===== src/rtl/pueo_thresh_pkg.sv =====
// rtl/pueo_thresh_pkg.sv - shared types and constants for the threshold loader
package pueo_thresh_pkg;

  localparam int TBITS = 18;

  localparam bit THR_SET_PRI = 1'b0;
  localparam bit THR_SET_SEC = 1'b1;

  typedef enum logic [1:0] {
    IDLE,
    PRIME,
    SHIFT,
    COMMIT
  } thr_state_t;

  typedef struct packed {
    logic [TBITS-1:0] beam_b;
    logic [TBITS-1:0] beam_a;
  } thresh_pair_t;

  // Module-index width; a single-module cascade still needs one address bit.
  function automatic int idx_bits(input int n);
    return (n > 1) ? $clog2(n) : 1;
  endfunction

endpackage


===== src/rtl/pueo_threshold_loader_if.sv =====
// rtl/pueo_threshold_loader_if.sv - control and cascade signals of the threshold loader
interface pueo_threshold_loader_if #(
  parameter int NBEAMS = 24,
  parameter int TBITS  = 18
);
  import pueo_thresh_pkg::*;

  localparam int AW = idx_bits(NBEAMS);

  logic                 wr_en_i;
  logic                 wr_set_i;
  logic [AW-1:0]        wr_addr_i;
  logic [2*TBITS-1:0]   wr_data_i;
  logic                 start_i;
  logic                 start_set_i;
  logic                 busy_o;
  logic                 done_o;
  logic                 wr_err_o;
  logic [2*TBITS-1:0]   thresh_o;
  logic [1:0]           thresh_wr_o;
  logic [1:0]           thresh_update_o;

  modport master (
    output wr_en_i, wr_set_i, wr_addr_i, wr_data_i, start_i, start_set_i,
    input  busy_o, done_o, wr_err_o, thresh_o, thresh_wr_o, thresh_update_o
  );

  modport slave (
    input  wr_en_i, wr_set_i, wr_addr_i, wr_data_i, start_i, start_set_i,
    output busy_o, done_o, wr_err_o, thresh_o, thresh_wr_o, thresh_update_o
  );

endinterface


===== src/rtl/pueo_thresh_stage_ram.sv =====
// rtl/pueo_thresh_stage_ram.sv - simple dual-port staging RAM with registered read
module pueo_thresh_stage_ram #(
  parameter int AW = 6,
  parameter int DW = 36
) (
  input  logic          clk_i,
  input  logic          wr_en_i,
  input  logic [AW-1:0] wr_addr_i,
  input  logic [DW-1:0] wr_data_i,
  input  logic [AW-1:0] rd_addr_i,
  output logic [DW-1:0] rd_data_o
);

  logic [DW-1:0] mem [0:(1<<AW)-1];

  // Write port; contents are deliberately not reset.
  always_ff @(posedge clk_i) begin
    if (wr_en_i) mem[wr_addr_i] <= wr_data_i;
  end

  // Read port with one cycle of latency.
  always_ff @(posedge clk_i) begin
    rd_data_o <= mem[rd_addr_i];
  end

endmodule


===== src/rtl/pueo_threshold_loader.sv =====
// rtl/pueo_threshold_loader.sv - shifts a staged threshold set through the beam cascade and commits it
module pueo_threshold_loader #(
  parameter int NBEAMS = 24,
  parameter int TBITS  = pueo_thresh_pkg::TBITS
) (
  input  logic                   clk_i,
  input  logic                   rst_i,
  pueo_threshold_loader_if.slave ctl
);
  import pueo_thresh_pkg::*;

  localparam int            AW       = idx_bits(NBEAMS);
  localparam logic [AW-1:0] LAST_IDX = AW'(NBEAMS - 1);

  thr_state_t         state_q, state_n;
  logic               set_q;
  logic [AW-1:0]      idx_q;
  logic [AW-1:0]      rd_idx;
  logic [1:0]         rst_pipe_q;
  logic               run_ok;
  logic               wr_drop;
  logic               wr_err_q;
  logic [2*TBITS-1:0] rd_data;

  // Hold the FSM in IDLE for two clocks after reset release.
  always_ff @(posedge clk_i or posedge rst_i) begin
    if (rst_i) rst_pipe_q <= 2'b11;
    else       rst_pipe_q <= {rst_pipe_q[0], 1'b0};
  end

  assign run_ok = ~rst_pipe_q[1];

  // State register, latched set and the index of the word presented in SHIFT.
  always_ff @(posedge clk_i or posedge rst_i) begin
    if (rst_i) begin
      state_q <= IDLE;
      set_q   <= 1'b0;
      idx_q   <= '0;
    end else begin
      state_q <= state_n;
      if (state_q == IDLE && state_n == PRIME) begin
        set_q <= ctl.start_set_i;
        idx_q <= LAST_IDX;
      end else if (state_q == SHIFT && idx_q != '0) begin
        idx_q <= idx_q - 1'b1;
      end
    end
  end

  // Next state, read address (one word ahead of idx_q) and state-decoded outputs.
  always_comb begin
    state_n             = state_q;
    rd_idx              = idx_q;
    ctl.busy_o          = 1'b0;
    ctl.done_o          = 1'b0;
    ctl.thresh_o        = '0;
    ctl.thresh_wr_o     = 2'b00;
    ctl.thresh_update_o = 2'b00;
    case (state_q)
      IDLE: begin
        rd_idx = LAST_IDX;
        if (ctl.start_i && run_ok) state_n = PRIME;
      end
      PRIME: begin
        ctl.busy_o = 1'b1;
        state_n    = SHIFT;
      end
      SHIFT: begin
        ctl.busy_o                   = 1'b1;
        ctl.thresh_o                 = rd_data;
        ctl.thresh_wr_o[THR_SET_PRI] = (set_q == THR_SET_PRI);
        ctl.thresh_wr_o[THR_SET_SEC] = (set_q == THR_SET_SEC);
        if (idx_q != '0) rd_idx  = idx_q - 1'b1;
        else             state_n = COMMIT;
      end
      COMMIT: begin
        ctl.busy_o                       = 1'b1;
        ctl.done_o                       = 1'b1;
        ctl.thresh_update_o[THR_SET_PRI] = (set_q == THR_SET_PRI);
        ctl.thresh_update_o[THR_SET_SEC] = (set_q == THR_SET_SEC);
        state_n                          = IDLE;
      end
      default: state_n = IDLE;
    endcase
  end

  // Writes into the set being shifted would race the read port, so they are refused.
  assign wr_drop = ctl.wr_en_i && (state_q != IDLE) && (ctl.wr_set_i == set_q);

  // Flag a refused write one cycle later.
  always_ff @(posedge clk_i or posedge rst_i) begin
    if (rst_i) wr_err_q <= 1'b0;
    else       wr_err_q <= wr_drop;
  end

  assign ctl.wr_err_o = wr_err_q;

  pueo_thresh_stage_ram #(
    .AW (AW + 1),
    .DW (2 * TBITS)
  ) u_stage_ram (
    .clk_i     (clk_i),
    .wr_en_i   (ctl.wr_en_i && !wr_drop),
    .wr_addr_i ({ctl.wr_set_i, ctl.wr_addr_i}),
    .wr_data_i (ctl.wr_data_i),
    .rd_addr_i ({set_q, rd_idx}),
    .rd_data_o (rd_data)
  );

endmodule


===== src/flat_wrapper.sv =====
// flat-port wrapper written by rule: the top's interface ports become plain ports
module pueo_threshold_loader_flat import pueo_thresh_pkg::*;
#(
  parameter int NBEAMS = 24,
  parameter int TBITS  = pueo_thresh_pkg::TBITS
)
  (clk_i, rst_i, ctl_wr_en_i, ctl_wr_set_i, ctl_wr_addr_i, ctl_wr_data_i, ctl_start_i, ctl_start_set_i, ctl_busy_o, ctl_done_o, ctl_wr_err_o, ctl_thresh_o, ctl_thresh_wr_o, ctl_thresh_update_o);
  pueo_threshold_loader_if #(.NBEAMS(NBEAMS), .TBITS(TBITS)) ctl_i ();
  input  logic clk_i;
  input  logic rst_i;
  input wire logic [$bits(ctl_i.wr_en_i)-1:0] ctl_wr_en_i;
  input wire logic [$bits(ctl_i.wr_set_i)-1:0] ctl_wr_set_i;
  input wire logic [$bits(ctl_i.wr_addr_i)-1:0] ctl_wr_addr_i;
  input wire logic [$bits(ctl_i.wr_data_i)-1:0] ctl_wr_data_i;
  input wire logic [$bits(ctl_i.start_i)-1:0] ctl_start_i;
  input wire logic [$bits(ctl_i.start_set_i)-1:0] ctl_start_set_i;
  output wire logic [$bits(ctl_i.busy_o)-1:0] ctl_busy_o;
  output wire logic [$bits(ctl_i.done_o)-1:0] ctl_done_o;
  output wire logic [$bits(ctl_i.wr_err_o)-1:0] ctl_wr_err_o;
  output wire logic [$bits(ctl_i.thresh_o)-1:0] ctl_thresh_o;
  output wire logic [$bits(ctl_i.thresh_wr_o)-1:0] ctl_thresh_wr_o;
  output wire logic [$bits(ctl_i.thresh_update_o)-1:0] ctl_thresh_update_o;
  assign ctl_i.wr_en_i = ctl_wr_en_i;
  assign ctl_i.wr_set_i = ctl_wr_set_i;
  assign ctl_i.wr_addr_i = ctl_wr_addr_i;
  assign ctl_i.wr_data_i = ctl_wr_data_i;
  assign ctl_i.start_i = ctl_start_i;
  assign ctl_i.start_set_i = ctl_start_set_i;
  assign ctl_busy_o = ctl_i.busy_o;
  assign ctl_done_o = ctl_i.done_o;
  assign ctl_wr_err_o = ctl_i.wr_err_o;
  assign ctl_thresh_o = ctl_i.thresh_o;
  assign ctl_thresh_wr_o = ctl_i.thresh_wr_o;
  assign ctl_thresh_update_o = ctl_i.thresh_update_o;
  pueo_threshold_loader #(.NBEAMS(NBEAMS), .TBITS(TBITS)) u_core (.clk_i(clk_i), .rst_i(rst_i), .ctl(ctl_i));
endmodule

===== config.mk =====
export PLATFORM = ihp-sg13g2
export DESIGN_NAME = pueo_threshold_loader_flat
export DESIGN_NICKNAME = d
export VERILOG_FILES = /design/src/rtl/pueo_thresh_pkg.sv /design/src/rtl/pueo_threshold_loader_if.sv /design/src/rtl/pueo_thresh_stage_ram.sv /design/src/rtl/pueo_threshold_loader.sv /design/src/flat_wrapper.sv
export SDC_FILE = /design/constraint.sdc
export NUM_CORES = 2
export LEC_CHECK = 0
export BUFFER_PORTS_ARGS = -buffer_cell sg13g2_buf_2
export CELL_PAD_IN_SITES_DETAIL_PLACEMENT = 1
export CELL_PAD_IN_SITES_GLOBAL_PLACEMENT = 1
export CORE_MARGIN = 20
export CORE_UTILIZATION = 60
export CTS_BUF_LIST = sg13g2_buf_8
export CTS_CLUSTER_DIAMETER = 50
export DETAILED_ROUTE_END_ITERATION = 10
export PLACE_DENSITY = 0.89
export SETUP_SLACK_MARGIN = 0.3
export SLEW_MARGIN = 20
export SYNTH_ARGS = -nofsm -noshare
export SYNTH_HDL_FRONTEND = slang
export SYNTH_HIERARCHICAL = 1
export SYNTH_SLANG_ARGS = --single-unit

===== constraint.sdc =====
create_clock -name clk_i -period 3.6 [get_ports clk_i]
set_input_delay 0.72 -clock clk_i [delete_from_list [all_inputs] [get_ports clk_i]]
set_output_delay 0.72 -clock clk_i [all_outputs]
set_load 0.1 [all_outputs]

-- Word level (Yosys, flattened, before mapping)
Memory sizes are Yosys's and may differ from the RTL's. A register that Yosys moved wholly into a read port is not among the register bits.
Index checks and enable logic that the tools add are counted.
- bits in registers: 11
- memory bits (writable): 2304
- output and inout bits: 43
- logic and storage cells: 40
- memories kept: 1
- memory list (memory ; depth ; width ; read ports ; clocked after memory_dff ; wr ports ; line ; RTL):
    u_core.u_stage_ram.mem ; 64 ; 36 ; 1 ; 1 ; 1 ; pueo_thresh_stage_ram.sv:14 ; logic [DW-1:0] mem [0:(1<<AW)-1];
- $add $sub $neg: 1
- equal/unequal tests: 5
- muxes and demuxes: 14
- bitwise logic cells: 2
- reductions and logical operators: 12
- operator list (kind ; number):
    $mux 36 ; 1
    $mux 5 ; 3
    $pmux 5 s2 ; 1
    $mux 2 ; 4
    $pmux 2 s4 ; 1
    $logic_and 1x1->1 ; 6
    $reduce_bool 5->1 ; 1
    $sub 5x1->5 const B ; 1
    $eq 2x1->1 const B ; 2
    $eq 2x2->1 const B ; 2
    $mux 1 ; 4
    $reduce_bool 2->1 ; 2
    $reduce_or 3->1 ; 1
    $logic_not 2->1 ; 1
    $not 1->1 ; 2
    $eq 1x1->1 ; 1
    $logic_not 1->1 ; 1

-- Longest topological paths before layout
- depth after elaboration: 7
- depth in mapped cells: 14

-- Cells and area by module
Netlist, hierarchy kept.
- modules (own cells, without submodules) (module ; times used ; cells each ; area each (um^2) ; sequential area each (um^2)):
    pueo_thresh_stage_ram ; 1 ; 6799 ; 200442.0 ; 114633.8
    pueo_threshold_loader ; 1 ; 110 ; 1522.2 ; 538.9

-- Least setup slack after synthesis
No wires, ideal clock.
- path kind: flip-flop to output port
- start: register u_core.state_q[1]
- end: output ctl_thresh_update_o[0]
- data arrival time: 1.377 ns
- data required time: 2.880 ns
- slack: 1.503 ns
- stages on the path, launching flop included: 4
- path buffers: 1
- cell sequence: dfrbpq_1 buf_4 and2_1 nor2b_1
- cells in the longest elaborated chain, start to end: 2
- ends and longest elaborated chain (item ; line ; RTL):
    start: declaration ; pueo_threshold_loader.sv:15 ; thr_state_t state_q, state_n;
    start signal: assignment ; pueo_threshold_loader.sv:40 ; state_q <= state_n;
    $eq 2x2->1 ; pueo_threshold_loader.sv:59 ; case (state_q)
    $mux 2 ; pueo_threshold_loader.sv:59 ;
    end: declaration ; flat_wrapper.sv:22 ; output wire logic [$bits(ctl_i.thresh_update_o)-1:0] ctl_thresh_update_o;
Every way passes these cells.

-- Worst setup path after layout
- start: register u_core.set_q
- end: memory u_core.u_stage_ram.mem[62][5]
- cells in the longest elaborated chain, start to end: 6
- ends and longest elaborated chain (item ; line ; RTL):
    start: declaration ; pueo_threshold_loader.sv:16 ; logic set_q;
    start signal: assignment ; pueo_threshold_loader.sv:42 ; set_q <= ctl.start_set_i;
    $eq 1x1->1 ; pueo_threshold_loader.sv:88 ; assign wr_drop = ctl.wr_en_i && (state_q != IDLE) && (ctl.wr_set_i == set_q);
    $logic_and 1x1->1 ; pueo_threshold_loader.sv:88 ;
    $logic_not 1->1 ; pueo_threshold_loader.sv:103 ; .wr_en_i (ctl.wr_en_i && !wr_drop),
    $logic_and 1x1->1 ; pueo_threshold_loader.sv:103 ;
    $mux 1 ; pueo_thresh_stage_ram.sv:18 ; if (wr_en_i) mem[wr_addr_i] <= wr_data_i;
    $mux 1 (implied by the code) ; pueo_thresh_stage_ram.sv:18 ;
    end: declaration ; pueo_thresh_stage_ram.sv:14 ;
Every way passes these cells.

==> flow_metrics.env <==
export IMPL_ant_nets=0
export IMPL_yosysWarnings=5
export IMPL_comb_power_share_pct=28.6
export IMPL_synth_top_area_share_pct=57.0
export IMPL_overflow=0
export IMPL_wl_per_cell_um=47.4
export IMPL_route_metal4_wl_um=25800
export IMPL_synth_area_um2=202000
export IMPL_totalWireLength_um=491000
export IMPL_ys_seq_area_share_pct=57.0
export IMPL_grt_max_degree=17
export IMPL_place_inst=9684
export IMPL_cts_buffers=442
export IMPL_wl_metal3_um=210000
export IMPL_clkPwrFrac_pct=22.3
export IMPL_die_y_um=620
export IMPL_clkLatencyLatePin_ns=0.55
export IMPL_worstPathMaxFanout=8
export IMPL_finalSetupViolations=0
export IMPL_postCtsSetupRepairBufs=0
export IMPL_remaining_drc_errors=0
export IMPL_drt_iter0_markers=4980
export IMPL_cp_start_kind="flop"
export IMPL_worstMarginPinSlew_ns=1.14
export IMPL_antenna_found_initial=5
export IMPL_clkTransAtPathRegs_ns=0.03
export IMPL_hold_start="u_core/rst_pipe_q[0]"
export IMPL_p_leak_nw=6980
export IMPL_cts_sinks=2351
export IMPL_worst_setup_path_end_kind="flop"
export IMPL_p_sw_share_pct=24.0
export IMPL_finClkSkew_ns=0.0204
export IMPL_ys_flop_type="dfrbpq_1"
export IMPL_holdWs_ns=0.194
export IMPL_die_area_um2=385000
export IMPL_final_hold_viol_count=0
export IMPL_worstPathArrival_ns=3.53
export IMPL_p_sw_mw=19.9
export IMPL_reg2reg_to="u_core/u_stage_ram/mem[62][5]"
export IMPL_rsz0062_at_grt="no"
export IMPL_vias_per_cell=6.68
export IMPL_initial_core_util_pct=60.6
export IMPL_vdd_drop_max_mv=9.00
export IMPL_ys_seq_elements=2351
export IMPL_cp_required_ns=4.02
export IMPL_final_cell_mix="mux2_1, dfrbpq_1, tiehi, buf_1, mux4_1"
export IMPL_taps=0
export IMPL_design_area_um2=229000
export IMPL_whs_endpoint="u_core/rst_pipe_q[1]"
export IMPL_rr_startpoint="u_core/set_q"
export IMPL_power_mw=82.8
export IMPL_grt_pass1_vias=73200
export IMPL_hp_class="reg2reg"
export IMPL_worstSetupPathType="reg2reg"
export IMPL_pwr_density_cell_nw_per_um2=361
export IMPL_highest_layer="Metal5"
export IMPL_failed_checks="fanout limit"
export IMPL_rows=152
export IMPL_ys_top_cells_by_area="dfrbpq_1, mux2_1, mux4_1, buf_8, buf_1"
export IMPL_cts_path_max_buffers=4
export IMPL_synth_cell_types=36
export IMPL_coreArea_um2=333000
export IMPL_area_growth_pct=13.6
export IMPL_port_buffers=89
export IMPL_avgSynthCellArea_um2=29.2
export IMPL_die_x_um=620
export IMPL_outcome="finished, violations left"
export IMPL_slew_limit_headroom_pct=54.4
export IMPL_syn_inst=6909
export IMPL_via_count=69200
export IMPL_fin_cells=10400
export IMPL_h_tree_depth=6
export IMPL_clockRootBuffer="buf_8"
export IMPL_final_common_cell="mux2_1"
export IMPL_drv_slew=0
export IMPL_power_frac_seq_pct=49.1
export IMPL_grt_pass1_wl_um=687000
export IMPL_pin_count=90
export IMPL_timing_final_crit_share_pct=86.5
export IMPL_crit_start="u_core/set_q"
export IMPL_num_nets_final=10200
export IMPL_hpwl_um=348000
export IMPL_yosysTopAreaCell="dfrbpq_1"
export IMPL_clock_fmax_ghz=0.321
export IMPL_place_gp_congestion=0.492
export IMPL_holdPathStages=0
export IMPL_r2r_slack_ns=0.49
export IMPL_final_min_clock_period_ns=3.11
export IMPL_dpl_cell_area_um2=216000
export IMPL_cts_resized=0
export IMPL_drive_gt1_share_pct=9.60
export IMPL_drv_fanout=2
export IMPL_cap_violations=0
export IMPL_cts_hold_buf=0
export IMPL_cts_tree="built"
export IMPL_p_int_mw=63.0
export IMPL_reg2reg_depth=8
export IMPL_first_pass_iters=5
export IMPL_wl_metal2_um=254000
export IMPL_grt_usage_pct=15.8
metal layers:
| metal | up-vias | global-route usage, % |
|---|---|---|
| Metal3 | 2285 | 24.6 |
| Metal5 | - | 0.0460 |
| Metal2 | 34500 | 38.8 |
| Metal4 | 48 | 1.31 |
| Metal1 | 32300 | - |
synth_stat cells, drive strengths merged (2+ instances only):
| cell type | instances |
|---|---|
| mux2 | 2410 |
| dfrbpq | 2351 |
| buf | 798 |
| mux4 | 603 |
| o21ai | 112 |
| nor2 | 103 |
| a21oi | 94 |
| nand2b | 86 |
| and2 | 76 |
| nand2 | 71 |
| a22oi | 54 |
| a221oi | 36 |
| nor2b | 31 |
| nand3 | 29 |
| inv | 14 |
| nor3 | 14 |
| or2 | 7 |
| nand3b | 5 |
| a21o | 3 |
| nand4 | 3 |
| nor4 | 2 |
| or3 | 2 |
| tiehi | 2 |
worst max path at each step:
stage	depth (start not counted)	slack (ns)	endpoint
global placement	9	0.07	u_core/u_stage_ram/mem[54][32]
finish	8	0.49	u_core/u_stage_ram/mem[62][5]
floorplan	3	1.50	ctl_thresh_update_o[0]
global route	7	0.36	ctl_thresh_o[9]
CTS	8	0.40	u_core/u_stage_ram/mem[54][32]
detailed placement	9	-0.01	u_core/u_stage_ram/mem[54][32]
power groups by stage:
stage / logic [mW] / clock network [mW] / registers, mW
after floorplan: 19.2 / 0 / 40.4
after global placement: 22.7 / 0 / 40.8
after detailed placement: 23.0 / 0 / 41.0
after CTS: 23.3 / 18.3 / 40.7
after global routing: 24.5 / 19.3 / 40.8
final: 23.7 / 18.5 / 40.7
critical path, stage by stage (launching register included):
cell and delay, ns:
dfrbpq_1 0.40, xnor2_1 0.14, and2_1 0.10, nor2b_1 0.35, nor2b_2 0.28, nand3_1 0.43, nor2_2 0.69, buf_2 0.36
mux2_1 0.21
logic make-up (layout without fill, tap and decap cells):
logic type | count (synthesis) | count (layout) | share of synthesized area (%)
XOR/XNOR | 2 | 2 | 0.0144
AND/OR/NAND/NOR | 430 | 430 | 1.85
buffers and inverters | 812 | 1927 | 6.59
other | 2 | 2343 | 0.00719
AO/OA/AOI/OAI | 299 | 299 | 1.49
flip-flops | 2351 | 2351 | 57.0
multiplexers | 3013 | 3013 | 33.0
registers in the layout, summed over array words and instances, names as in the netlist:
signal,flops
u_core/u_stage_ram/mem,2304
u_core/u_stage_ram/rd_data_o,36
u_core/idx_q,5
u_core/rst_pipe_q,2
u_core/state_q,2
u_core/ctl.wr_err_o,1
u_core/set_q,1
layout make-up:
class	instances	area [um^2]
inverters	14	81.6
tie cells	2341	17000
diodes	2	10.9
fillers	17200	104000
multi-input cells	3744	73500
flip-flops and latches	2351	115000
clock buffers	509	12000
repair buffers	1239	10400
clock inverters	165	1230
per-stage QoR:
stage                     setup WS, ns  TNS, ns  util (%)
after global placement          0.0727        0      64.8
after CTS                        0.404        0      68.8
final                            0.485        0      68.8
after floorplan                   1.50        0         -
after detailed placement      -0.00976  -0.0168      64.8
after global routing             0.360        0      68.8
(Power assumes the default switching activity.)
